`config.mk`:
```
export PLATFORM = asap7
export DESIGN_NAME = spi_master
export DESIGN_NICKNAME = d
export VERILOG_FILES = /design/src/rtl/spi_master.sv
export SDC_FILE = /design/constraint.sdc
export NUM_CORES = 1
export LEC_CHECK = 0
export BUFFER_PORTS_ARGS = -buffer_cell BUFx2_ASAP7_75t_R
export CORE_MARGIN = 2
export CORE_UTILIZATION = 55
export CORNER = TC
export CTS_BUF_LIST = BUFx8_ASAP7_75t_R
export CTS_CLUSTER_SIZE = 20
export DETAILED_ROUTE_END_ITERATION = 12
export HOLD_SLACK_MARGIN = 8.0
export PLACE_DENSITY = 0.8
export RECOVER_POWER = 50
export SKIP_CTS_REPAIR_TIMING = 1
export SYNTH_ARGS = -nofsm -noshare
export SYNTH_HDL_FRONTEND = slang
export SYNTH_SLANG_ARGS = --single-unit
```
`constraint.sdc`:
```
# times in ps, capacitances in fF
create_clock -name clk -period 255 [get_ports clk]
set_clock_uncertainty 10 [all_clocks]
set_input_delay 38.25 -clock clk [delete_from_list [all_inputs] [get_ports clk]]
set_output_delay 38.25 -clock clk [all_outputs]
set_load 2 [all_outputs]
```
`src/rtl/spi_master.sv`:
```
`default_nettype none
// ============================================================================
// Module      : spi_master
// Description : SPI master, SCLK idle low, data sampled on the SCLK rising
//               edge and changed on the falling edge, MSB first. Optional
//               burst mode (keep SSEL low across packets) is enabled by
//               defining SPI_MASTER_BURST_EN.
// Revision    : 1.0 - initial release
// ============================================================================
module spi_master #(
    parameter int PACKET_WIDTH = 8,
    parameter int CLK_DIV      = 5
) (
    input  logic                    clk,
    input  logic                    reset_n,
    input  logic                    start,
    input  logic                    keepSelect,
    input  logic [PACKET_WIDTH-1:0] txPacket,
    output logic                    busy,
    output logic                    done,
    output logic [PACKET_WIDTH-1:0] rxPacket,
    output logic                    spi_SCLK,
    output logic                    spi_SSEL,
    output logic                    spi_MOSI,
    input  logic                    spi_MISO
);

    localparam int DIV_W = (CLK_DIV > 1) ? $clog2(CLK_DIV) : 1;
    localparam int CNT_W = $clog2(PACKET_WIDTH + 1);

    localparam logic [DIV_W-1:0] c_DIV_LAST  = DIV_W'(CLK_DIV - 1);
    localparam logic [CNT_W-1:0] c_BITS_LAST = CNT_W'(PACKET_WIDTH - 1);
    localparam logic [CNT_W-1:0] c_BITS_ALL  = CNT_W'(PACKET_WIDTH);

    localparam logic [2:0] c_ST_IDLE  = 3'd0;
    localparam logic [2:0] c_ST_LEAD  = 3'd1;
    localparam logic [2:0] c_ST_HIGH  = 3'd2;
    localparam logic [2:0] c_ST_LOW   = 3'd3;
    localparam logic [2:0] c_ST_GUARD = 3'd4;
    localparam logic [2:0] c_ST_HOLD  = 3'd5;

    logic [2:0]              r_state;
    logic [DIV_W-1:0]        r_div;
    logic [CNT_W-1:0]        r_bits;
    logic [PACKET_WIDTH-1:0] r_tx;
    logic [PACKET_WIDTH-1:0] r_rx;
    logic [PACKET_WIDTH-1:0] r_rx_out;
    logic                    r_busy;
    logic                    r_done;
    logic                    r_sclk;
    logic                    r_ssel;

    logic                    w_div_last;
    logic                    w_accept;
    logic                    w_hold;
    logic [PACKET_WIDTH-1:0] w_rx_shift;

    assign w_div_last = (r_div == c_DIV_LAST);
    assign w_accept   = start && ((r_state == c_ST_IDLE) || (r_state == c_ST_HOLD));
    assign w_rx_shift = {r_rx[PACKET_WIDTH-2:0], spi_MISO};

`ifdef SPI_MASTER_BURST_EN
    logic r_keep;

    always_ff @(posedge clk) begin
        if (!reset_n) begin
            r_keep <= 1'b0;
        end else if (w_accept) begin
            r_keep <= keepSelect;
        end
    end

    assign w_hold = r_keep;
`else
    logic w_unused_keep;

    assign w_unused_keep = keepSelect;
    assign w_hold        = 1'b0;
`endif

    always_ff @(posedge clk) begin
        if (!reset_n) begin
            r_state  <= c_ST_IDLE;
            r_div    <= '0;
            r_bits   <= '0;
            r_tx     <= '0;
            r_rx     <= '0;
            r_rx_out <= '0;
            r_busy   <= 1'b0;
            r_done   <= 1'b0;
            r_sclk   <= 1'b0;
            r_ssel   <= 1'b1;
        end else begin
            r_done <= 1'b0;
            case (r_state)
                c_ST_IDLE, c_ST_HOLD: begin
                    if (w_accept) begin
                        r_tx    <= txPacket;
                        r_div   <= '0;
                        r_bits  <= '0;
                        r_busy  <= 1'b1;
                        r_ssel  <= 1'b0;
                        r_state <= c_ST_LEAD;
                    end
                end
                c_ST_LEAD: begin
                    if (w_div_last) begin
                        r_div   <= '0;
                        r_sclk  <= 1'b1;
                        r_rx    <= w_rx_shift;
                        r_state <= c_ST_HIGH;
                    end else begin
                        r_div <= r_div + 1'b1;
                    end
                end
                c_ST_HIGH: begin
                    if (w_div_last) begin
                        r_div   <= '0;
                        r_sclk  <= 1'b0;
                        r_bits  <= r_bits + 1'b1;
                        // MOSI keeps the LSB once the last bit has been sent
                        if (r_bits != c_BITS_LAST) begin
                            r_tx <= r_tx << 1;
                        end
                        r_state <= c_ST_LOW;
                    end else begin
                        r_div <= r_div + 1'b1;
                    end
                end
                c_ST_LOW: begin
                    if (w_div_last) begin
                        r_div <= '0;
                        if (r_bits == c_BITS_ALL) begin
                            r_done   <= 1'b1;
                            r_rx_out <= r_rx;
                            if (w_hold) begin
                                r_busy  <= 1'b0;
                                r_state <= c_ST_HOLD;
                            end else begin
                                r_ssel  <= 1'b1;
                                r_state <= c_ST_GUARD;
                            end
                        end else begin
                            r_sclk  <= 1'b1;
                            r_rx    <= w_rx_shift;
                            r_state <= c_ST_HIGH;
                        end
                    end else begin
                        r_div <= r_div + 1'b1;
                    end
                end
                c_ST_GUARD: begin
                    if (w_div_last) begin
                        r_div   <= '0;
                        r_busy  <= 1'b0;
                        r_state <= c_ST_IDLE;
                    end else begin
                        r_div <= r_div + 1'b1;
                    end
                end
                default: begin
                    r_state <= c_ST_IDLE;
                end
            endcase
        end
    end

    assign busy     = r_busy;
    assign done     = r_done;
    assign rxPacket = r_rx_out;
    assign spi_SCLK = r_sclk;
    assign spi_SSEL = r_ssel;
    assign spi_MOSI = r_tx[PACKET_WIDTH-1];

endmodule
`default_nettype wire

```
Word-level counts from Yosys, hierarchy flattened
Cells that the tools add are included.

word-level totals
  register bits after elaboration = 38
  input bits = 13
  word-level logic and storage cells = 82
  output and inout bits = 13

operators by class
  muxes and demuxes = 33
  reductions and logical operators = 21
  add/sub/neg operators = 2
  eq/ne operators = 16

operators with widths
  operator                                                                  number
  8-bit two-way mux                                                         6
  8-bit one-hot mux with 2 select lines                                     2
  3-bit two-way mux                                                         8
  2-bit inequality test (second input constant)                             8
  3-bit one-hot mux with 5 select lines                                     1
  3-bit AND reduction                                                       4
  4-bit AND reduction                                                       3
  5-bit AND reduction                                                       2
  2-bit nonzero test                                                        5
  3-bit == test (second input constant)                                     3
  1-bit two-way mux                                                         9
  4-bit two-way mux                                                         2
  4-bit one-hot mux with 2 select lines                                     1
  3-bit by 2-bit == test with 1-bit output (second input constant)          2
  3-bit one-hot mux with 2 select lines                                     1
  4-bit by 1-bit adder with 4-bit output (second input constant)            1
  4-bit == test (second input constant)                                     1
  4-bit by 3-bit inequality test with 1-bit output (second input constant)  1
  1-bit one-hot mux with 2 select lines                                     2
  4-bit OR reduction                                                        1
  3-bit by 1-bit adder with 3-bit output (second input constant)            1
  3-bit by 1-bit == test with 1-bit output (second input constant)          1
  3-bit logical NOT                                                         1
  1-bit one-hot mux with 3 select lines                                     1
  5 further kinds                                                           5

Logic depth before layout (Yosys ltp)
Gate-level depths: netlist of run 1.

  depth in word-level cells = 5
  gate-level depth with buffers = 6
  depth with buffers taken out = 4

Worst setup path before layout of run 1
OpenSTA, ideal clock, no wires.

  path type = register to register
  from = register r_state[2]
  to = register r_tx[4]
  path buffers = 1
  data required time = 224.2 ps
  cell stages (with the launch flop) = 6
  period minus slack after synthesis = 257.9 ps
  data arrival time = 227.1 ps
  library setup time = 20.8 ps
  path slack = -2.9 ps
  path through = DFFHQNx1 > NAND2x1 > OR4x1 > BUFx3 > OA211x2 > AOI211x1

on the way
  cells in the longest elaborated chain, start to end = 5
  elaborated cells on any way between the ends = 12
  those cells by class = 5 x eq/ne; 1 x mux; 6 x reduce/logical

ends and longest elaborated chain
  what                                                RTL line  text
  from (decl)                                         42        logic [2:0] r_state;
  from (signal assigned)                              83        r_state <= c_ST_IDLE;
  from (signal assigned)                              103       r_state <= c_ST_LEAD;
  from (signal assigned)                              111       r_state <= c_ST_HIGH;
  3-bit == test or 3-bit logical NOT (tied branches)  59, 95
  1-bit logical OR                                    59        assign w_accept = start && ((r_state == c_ST_IDLE) || (r_state == c_ST_HOLD));
  1-bit logical AND                                   59
  2-bit inequality test (no line)                     -
  4-bit AND reduction (no line)                       -
  to (signal assigned)                                98        r_tx <= txPacket;
  to (signal assigned)                                123       r_tx <= r_tx << 1;
  to (decl)                                           45        logic [PACKET_WIDTH-1:0] r_tx;

Parallel ways exist; a longest one is shown, timed or not.
A chain may end at the register's enable or synchronous reset.

Worst setup path in the final report of run 1
  from = register r_state[0]
  to = register r_rx_out[0], in the netlist rxPacket[0]

on the way
  cells in the longest elaborated chain, start to end = 2

ends and longest elaborated chain
  what                                      RTL line  text
  3-bit by 2-bit == test with 1-bit output  95        case (r_state)
  3-bit AND reduction (no line)             -
  to (signal assigned)                      135       r_rx_out <= r_rx;
  to (decl)                                 47        logic [PACKET_WIDTH-1:0] r_rx_out;

Every way passes these cells.

==> impl_metrics.csv, run 1 <==
group,metric,value,unit
routing,routed_wl,568,microns
timing,timing.fmax,4040,MHz
finish,fillCellCount,280,
critical_path,timing.critical_path.from,"r_state[0]",
global_route,grt_pass1_vias,2060,
clock_tree,clk_latency_worst_skew_pair,49,ps
place,gp_congestion,0.547,
logic_synthesis,synth_warnings,1,
place,placedInstanceArea,35.0,sq um
floorplan,initial_core_util,57.2,%
critical_path,critical_path.reg2reg.endpoint,"rxPacket[0]",
clock_tree,cts_root_buf,"BUFx8",
routing,vias,2297,
timing,max_slew.worst_pin.slew,82.3,ps
place,port_buffers,24,
finish,insertedDiodeCount,0,
floorplan,fp.dieH,11.5,microns
finish,total_number_of_nets_in_the_final_design,284,
critical_path,worst_r2r_path_depth,6,
pwr,irDropWorstVdd,3600,uV
critical_path,worst_ep_arrival_time,278,ps
global_route,grt_util_all_layers,5.26,%
timing,timing.final.max_slew_violations,0,
critical_path,r2r_setup_slack,8,ps
logic_synthesis,postSynthAreaPerCell,0.134,sq um
routing,ant_nets,0,
critical_path,worst_setup_path_end_kind,"flip-flop",
critical_path,critical_path.startpoint_type,"flip-flop",
logic_synthesis,synth-seq-cells,38,
logic_synthesis,yosysUniqueCellTypes,31,
pwr,powerDensity,10100,nW/um^2
finish,commonest_non_fill_non_tap_cells_in_the_layout,"38 x DFFHQNx1, 32 x INVx1, 24 x AOI211x1, 24 x BUFx2",
clock_tree,tritoncts_num_sinks,38,
finish,final_area,36.3,sq um
finish,post-route-util,67.4,%
routing,via_per_instance_ratio,7.05,
clock_tree,cts_tree,"done",
run_status,run_status,"complete, no violations",
critical_path,cp_cell_sequence,"BUFx6f > INVx2 > AND3x1 > BUFx3 > AND4x1 > AOI211x1",
global_route,gr-total-overflow,0,
timing,finalHoldViolations,0,
finish,regArea,11.1,sq um
routing,remaining_drc_errors,0,
critical_path,critical-path-slowest-cell,"DFFHQNx1",
clock_tree,cts.clk_slew.worst_paths,16,ps
floorplan,fp.coreArea,53.9,sq um
finish,multiInputGateArea,16.8,sq um
timing,timing.max_slew.rel_slack,74.3,%
clock_tree,htree_levels,2,
finish,drive_above_1_share,39.3,%
critical_path,timing.critical_path.required,285,ps
floorplan,ios,26,
critical_path,rr_startpoint,"r_state[0]",
logic_synthesis,ys_seq_area_share,35.9,%
global_route,global_route_wire_length_before_repair,939,microns
critical_path,timing.critical_path.to,"rxPacket[0]",
critical_path,crit_path_max_fanout,9,
routing,drt-initial-drc-count,67,
logic_synthesis,syn-num-nets,244,
clock_tree,cts-buffers-inserted,5,
timing,crit_path_time_final,247,ps
timing,fin_hold_ws,9.69,ps
flow_run,timing.max_cap.violations,0,
timing,final.period_utilization,97.0,%
critical_path,crit_path_max_incr_delay,67,ps
min_path,hold_path_class,"primary input to flip-flop",
clock_tree,max-clock-path-buffers,2,
timing,timing.final.setup_violations,0,
routing,dr.pass1.iters,2,
logic_synthesis,mapped_cell_area,30.9,sq um
place,hpwl,409,microns
global_route,grt_start_max_net_pins,29,
floorplan,die-width,11.5,microns
critical_path,timing_worst_setup_path_type,"flip-flop to flip-flop",
finish,area_growth,17.8,%
timing,timing.setup.tns,0,ps
floorplan,placementRows,27,
finish,mostFrequentLayoutCell,"DFFHQNx1",
routing,post_drt_wl_per_cell,1.74,microns
floorplan,die-area,132,sq um
logic_synthesis,post_synth_inst_count,231,
pwr,power_leakage,0.0331,uW
final cells by class:
class | count | area share, %
timing repair buffer | 48 | 11.4
inverter | 34 | 4.41
multi-input combinational | 144 | 46.3
sequential | 38 | 30.5
clock inverter | 3 | 0.682
clock buffer | 5 | 2.41
tap | 54 | 4.33
state kept, by name (all words and copies together), names as in the netlist:
| register | count |
|---|---|
| r_rx | 8 |
| r_tx | 8 |
| rxPacket | 8 |
| r_bits | 4 |
| r_div | 3 |
| r_state | 3 |
| busy | 1 |
| done | 1 |
| spi_SCLK | 1 |
| spi_SSEL | 1 |
report_power, final:
| group | leakage (uW) | internal, uW | switching [uW] |
|---|---|---|---|
| Combinational | 0.0233 | 20.0 | 21.4 |
| Clock | 0.00148 | 72.5 | 68.1 |
| Sequential | 0.00840 | 182 | 2.62 |
| Total | 0.0331 | 274 | 92.1 |
stage by stage:
stage	cells	setup slack (ps)	total power [uW]
floorplan	231	0.376	222
global placement	317	9.57	231
detailed placement	317	7.62	231
CTS	325	3.29	367
global route	326	-0.524	377
finish	326	7.72	367
worst min-delay path by stage:
stage	slack, ps	end	depth (start not counted)	start
finish	10	r_tx[0]	4	txPacket[0]
detailed placement	48	rxPacket[6]	1	rxPacket[6]
global route	10	r_tx[0]	4	txPacket[0]
global placement	47	r_rx[7]	1	r_rx[7]
floorplan	43	r_tx[0]	3	txPacket[0]
CTS	10	r_tx[0]	4	txPacket[0]
synthesized netlist by cell type:
cell / instances / area, sq um
NAND3x1: 3 / 0.481
DFFHQNx1: 38 / 11.1
BUFx2: 9 / 0.656
OR2x2: 2 / 0.175
INVx8: 1 / 0.146
AO221x1: 4 / 0.583
AND4x1: 10 / 1.02
NAND2x1: 7 / 0.612
INVx1: 32 / 1.40
AND4x2: 1 / 0.117
AOI21x1: 2 / 0.233
AND3x1: 6 / 0.525
OR3x2: 1 / 0.102
OA211x2: 19 / 2.22
BUFx3: 5 / 0.437
OR2x4: 1 / 0.117
AO32x1: 6 / 0.700
BUFx12f: 1 / 0.262
AO21x1: 3 / 0.262
OAI21x1: 5 / 0.583
AOI221x1: 1 / 0.204
XNOR2x2: 1 / 0.160
AOI211x1: 24 / 4.20
OR3x1: 11 / 0.962
NOR2x1: 5 / 0.437
INVx2: 1 / 0.0583
OA21x2: 11 / 1.12
AND2x2: 12 / 1.05
OR4x2: 1 / 0.117
OR4x1: 7 / 0.714
AND5x1: 1 / 0.117
critical path: cells and delay by family, from the launching register on:
kind	cells	cell delay (ps)
buf+inv	3	76
simple gates	2	71
flops	1	67
compound gates	1	12
layer usage:
metal,vias to the layer above,GRT usage [%],routed length (microns)
M3,131,9.98,274
M1,925,-,-
M6,0,0,0
M5,0,1.60,17
M7,-,0,0
M2,1220,12.2,226
M4,21,1.79,50
logic make-up after synthesis:
| logic type | after synthesis | synth area share [%] |
|---|---|---|
| buffers and inverters | 49 | 9.59 |
| DFF | 38 | 35.9 |
| xor gates and xnor gates | 1 | 0.520 |
| AOI/OAI and AO/OA | 75 | 32.8 |
| and+or+nand+nor | 68 | 21.2 |
(Power assumes the default switching activity.)
==> run 2: changes to the inputs <==
--- a/config.mk
+++ b/config.mk
@@ -15,6 +15,7 @@
 export HOLD_SLACK_MARGIN = 8.0
 export PLACE_DENSITY = 0.8
 export RECOVER_POWER = 50
+export REMOVE_ABC_BUFFERS = 1
 export SKIP_CTS_REPAIR_TIMING = 1
 export SYNTH_ARGS = -nofsm -noshare
 export SYNTH_HDL_FRONTEND = slang
==> run 2 against run 1 <==
Compared with the run above: count of clock-buffer cells in the layout increased by 1; die area stayed put; routed wire length rose by 2.1%; register-to-register slack worse by 6 ps; core utilization grew 0.68 points; total power grew 2.4%; critical path depth shrank 1; sequential power barely moved; first-iteration DRC count fell by 33%.
==> impl_metrics.csv, run 2 (same netlist as run 1, synthesis figures left out) <==
group,metric,value,unit
run_status,run_status,"complete, no violations",
global_route,grt_pass1_vias,2143,
floorplan,initial_core_util,57.2,%
global_route,grt_start_max_net_pins,21,
finish,insertedDiodeCount,0,
critical_path,crit_path_max_incr_delay,71,ps
finish,total_number_of_nets_in_the_final_design,287,
timing,timing.final.max_slew_violations,0,
floorplan,die-width,11.5,microns
critical_path,timing_worst_setup_path_type,"flip-flop to flip-flop",
timing,crit_path_time_final,253,ps
floorplan,ios,26,
finish,area_growth,19.0,%
pwr,switching_power_of_the_nets,88.7,uW
routing,drt-initial-drc-count,45,
pwr,comb_power_share,11.5,%
clock_tree,cts_tree,"done",
pwr,irDropWorstVdd,3070,uV
pwr,powerDensity,10200,nW/um^2
finish,mostFrequentLayoutCell,"DFFHQNx1",
critical_path,worst_ep_arrival_time,284,ps
floorplan,placementRows,27,
floorplan,die-area,132,sq um
routing,dr.pass1.iters,4,
pwr,switching_share,23.6,%
global_route,global_route_wire_length_before_repair,972,microns
global_route,gr_m2_demand_resource,12.2,%
timing,fin_hold_ws,11.1,ps
timing,finalHoldViolations,0,
routing,remaining_drc_errors,0,
place,hpwl,426,microns
critical_path,worst_setup_path_end_kind,"flip-flop",
critical_path,timing.critical_path.max_delay_family,"simple AND/OR/NAND/NOR gates",
global_route,grt_use_m4,1.37,%
critical_path,crit_path_max_fanout,13,
routing,via_per_instance_ratio,6.93,
pwr,p_seq_share,49.2,%
global_route,grt_util_all_layers,5.40,%
clock_tree,cts_root_buf,"BUFx8",
finish,drive_above_1_share,40.7,%
routing,vias,2279,
clock_tree,htree_levels,2,
finish,cell_count_final_fillers_out,329,
floorplan,fp.coreArea,53.9,sq um
timing,max_slew.worst_pin.slew,76.1,ps
timing,timing.fmax,3950,MHz
place,port_buffers,24,
routing,routed_wl,580,microns
clock_tree,clk_latency_worst_skew_pair,48,ps
critical_path,cp_cell_sequence,"NAND2x1 > OR4x2 > OAI21x1 > BUFx6f > AOI211x1",
routing,ant_nets,0,
timing,timing.final.setup_violations,0,
finish,commonest_non_fill_non_tap_cells_in_the_layout,"38 x DFFHQNx1, 32 x INVx1, 24 x AOI211x1, 24 x BUFx2, 22 x BUFx3",
critical_path,critical_path.startpoint_type,"flip-flop",
critical_path,timing.critical_path.buf_inv,1,
routing,post_drt_wl_per_cell,1.76,microns
pwr,power.clock.fraction,39.3,%
min_path,hold_path_class,"primary input to flip-flop",
flow_run,timing.max_cap.violations,0,
critical_path,timing.critical_path.required,286,ps
clock_tree,cts.clk_slew.worst_paths,16,ps
clock_tree,max-clock-path-buffers,2,
place,place.detailed.instances,316,
pwr,internal_power,287,uW
global_route,m3_track_demand_over_resource,10.5,%
global_route,gr-total-overflow,0,
clock_tree,tritoncts_num_sinks,38,
floorplan,fp.dieH,11.5,microns
timing,final.period_utilization,99.2,%
place,gp_congestion,0.544,
timing,timing.setup.tns,0,ps
timing,timing.max_slew.rel_slack,76.2,%
global_route,gr-max-usage-layer,"M2",
clock_tree,cts-buffers-inserted,5,
critical_path,critical-path-slowest-cell,"DFFHQNx1",
pwr,power_leakage,0.0336,uW
run 2: cell types whose count changed in the layout (fill, tap and decap cells not counted):
cell    change
AND3x1      -1
AND3x2      +1
BUFx8       +1
INVx5       -1
BUFx3       +3
OR4x2       +1
OR4x1       -1
run 2: through the flow:
step                      cell area, sq um  worst slack, ps  power (uW)  util (%)
after floorplan                       29.5            -71.2         220         -
after global placement                34.9            -7.05         232      64.6
after detailed placement              34.9            -10.1         232      64.6
after CTS                             36.1            -16.6         373      66.9
after global routing                  36.7            -2.78         384      68.0
final                                 36.7             1.97         376      68.0
run 2: area by class of cell:
class,instances,area (sq um)
Fill cell,285,17.2
Multi-Input combinational cell,144,16.8
Sequential cell,38,11.1
Timing Repair Buffer,51,4.40
Inverter,34,1.60
Tap cell,54,1.57
Clock buffer,6,1.05
Clock inverter,2,0.146
run 2: power groups by stage:
stage	clock, uW	combinational, uW	sequential, uW
floorplan	0	28.3	191
global placement	0	40.9	191
detailed placement	0	41.3	191
CTS	147	41.3	185
global route	154	45.6	185
finish	147	43.4	185
run 2: worst paths after layout:
path	to	startpoint	cells after the start	slack (ps)
worst min register to register	busy	busy	1	48
worst max register to register	r_tx[3]	r_div[1]	5	2
worst max-delay path	r_tx[3]	r_div[1]	5	2
worst min-delay path	r_tx[0]	txPacket[0]	4	11
run 2: worst min-delay path: cells and delay by family:
kind,cells,cell delay (ps)
buffers and inverters,2,21
AND/OR/NAND/NOR,1,14
AO/OA/AOI/OAI,1,8
run 2: layer usage:
metal | part of all wire (%) | wire length [microns]
M2 | 37 | 217
M3 | 50 | 292
M4 | 7.9 | 46
M5 | 4.0 | 23
M6 | 0 | 0
M7 | 0 | 0
==> run 3: changes to the inputs <==
--- a/config.mk
+++ b/config.mk
@@ -13,7 +13,7 @@
 export CTS_CLUSTER_SIZE = 20
 export DETAILED_ROUTE_END_ITERATION = 12
 export HOLD_SLACK_MARGIN = 8.0
-export PLACE_DENSITY = 0.8
+export PLACE_DENSITY = 0.88
 export RECOVER_POWER = 50
 export REMOVE_ABC_BUFFERS = 1
 export SKIP_CTS_REPAIR_TIMING = 1
==> run 3 against run 2 <==
Compared with the run above: clock power fell by 5%; worst setup slack got worse by 0.52 ps; flip-flop and latch count did not move; routed wire length fell by 1.9%; non-clock buffer count rose by 2; via count rose by 0.97%; count of clock-buffer cells in the layout fell by 1; maximum frequency fell by 0.20%; critical path type unchanged.
==> impl_metrics.csv, run 3 (same netlist as run 1, synthesis figures left out) <==
group,metric,value,unit
run_status,run_status,"complete, no violations",
routing,via_per_instance_ratio,6.95,
floorplan,ios,26,
finish,final_area,36.9,sq um
place,place_ws,-0.198,ps
finish,insertedDiodeCount,0,
clock_tree,cts-buffers-inserted,5,
floorplan,placementRows,27,
floorplan,die-area,132,sq um
routing,routed_wl,569,microns
place,place.detailed.instances,319,
pwr,design_power_total,369,uW
timing,timing.max_slew.rel_slack,81.1,%
pwr,irDropWorstVdd,2700,uV
routing,vias,2301,
place,port_buffers,24,
min_path,hold_path_class,"primary input to flip-flop",
critical_path,crit_path_max_incr_delay,68,ps
clock_tree,tritoncts_num_sinks,38,
critical_path,timing.critical_path.required,289,ps
routing,ant_nets,0,
critical_path,cp_cell_sequence,"BUFx3 > NAND2x1 > OR4x1 > BUFx6f > AO32x1 > AO32x1",
timing,crit_path_time_final,254,ps
routing,top_layer_used,"M5",
critical_path,critical-path-slowest-cell,"DFFHQNx1",
clock_tree,cts_root_buf,"BUFx8",
clock_tree,cts.clk_slew.worst_paths,16,ps
timing,fin_ws,1.45,ps
floorplan,fp.coreArea,53.9,sq um
timing,timing.fmax,3940,MHz
finish,area_growth,19.7,%
global_route,global_route_wire_length_before_repair,934,microns
timing,timing.final.max_slew_violations,0,
critical_path,crit_path_max_fanout,13,
place,gp_congestion,0.565,
timing,final.period_utilization,99.4,%
clock_tree,clk_latency_worst_skew_pair,48,ps
routing,dr.pass1.iters,3,
finish,mostFrequentLayoutCell,"DFFHQNx1",
clock_tree,max-clock-path-buffers,2,
routing,drt-m2-wl,219,microns
pwr,powerDensity,9990,nW/um^2
floorplan,die-width,11.5,microns
global_route,grt_pass1_vias,2079,
routing,drt-initial-drc-count,90,
finish,commonest_non_fill_non_tap_cells_in_the_layout,"38 x DFFHQNx1, 32 x INVx1, 24 x AOI211x1, 24 x BUFx2, 22 x BUFx3",
global_route,grt_util_all_layers,5.16,%
clock_tree,cts_tree,"done",
place,hpwl,410,microns
routing,remaining_drc_errors,0,
critical_path,timing_worst_setup_path_type,"flip-flop to flip-flop",
critical_path,worst_setup_path_end_kind,"flip-flop",
pwr,power_leakage,0.0340,uW
flow_run,timing.max_cap.violations,0,
global_route,grt_start_max_net_pins,32,
critical_path,critical_path.startpoint_type,"flip-flop",
timing,rsz_0062_raised_after_global_routing,"yes",
timing,finalHoldViolations,0,
routing,post_drt_wl_per_cell,1.72,microns
finish,cell_count_final_fillers_out,331,
critical_path,critPathMostFrequentCell,"AO32x1",
routing,m3WireLength,280,microns
routing,detailroute.wirelength.m4,42,microns
critical_path,worst_ep_arrival_time,287,ps
timing,max_slew.worst_pin.slew,60.4,ps
timing,timing.final.setup_violations,0,
timing,fin_hold_ws,10.6,ps
finish,total_number_of_nets_in_the_final_design,289,
floorplan,initial_core_util,57.2,%
clock_tree,htree_levels,2,
global_route,gr-total-overflow,0,
place,placedInstanceArea,35.3,sq um
finish,drive_above_1_share,41.2,%
floorplan,fp.dieH,11.5,microns
-- run 3: area by class of cell --
cell class / count / area, sq um
multi-input combinational: 144 / 16.9
tap: 54 / 1.57
clock buffer: 5 / 0.875
inverter: 34 / 1.60
sequential: 38 / 11.1
timing repair buffer: 53 / 4.67
clock inverter: 3 / 0.248
fill: 263 / 17.0
-- run 3: power by group --
group          internal, uW  switching [uW]  leakage [uW]
registers               182            2.79       0.00840
clock network          72.2            67.4       0.00148
logic                  22.3            22.1        0.0241
-- run 3: routing by layer --
metal  vias up  global-route usage [%]
M6           0                       0
M5           0                    2.48
M4          24                    1.10
M2        1207                    11.6
M1         935                       -
M3         135                    9.91
M7           -                       0
-- run 3: final timing paths --
| check | end | cells after the start | from | slack (ps) |
|---|---|---|---|---|
| hold reg to reg | rxPacket[6] | 1 | rxPacket[6] | 48 |
| hold / removal | r_tx[0] | 4 | txPacket[0] | 11 |
| setup / recovery | r_bits[1] | 6 | r_state[0] | 1 |
| setup reg to reg | r_bits[1] | 6 | r_state[0] | 1 |
-- run 3: worst max-delay path, delay by kind of cell (launching register included) --
kind | cells | cell delay [ps]
buffers and inverters | 2 | 51
AND/OR/NAND/NOR | 2 | 54
flip-flops | 1 | 68
AO/OA/AOI/OAI | 2 | 63
-- run 3: metrics by stage --
step | TNS [ps] | utilization, %
CTS | -9.31 | 67.5
finish | 0 | 68.5
global placement | 0 | 65.5
global route | -11.6 | 68.5
detailed placement | -0.375 | 65.5
floorplan | -1256 | -
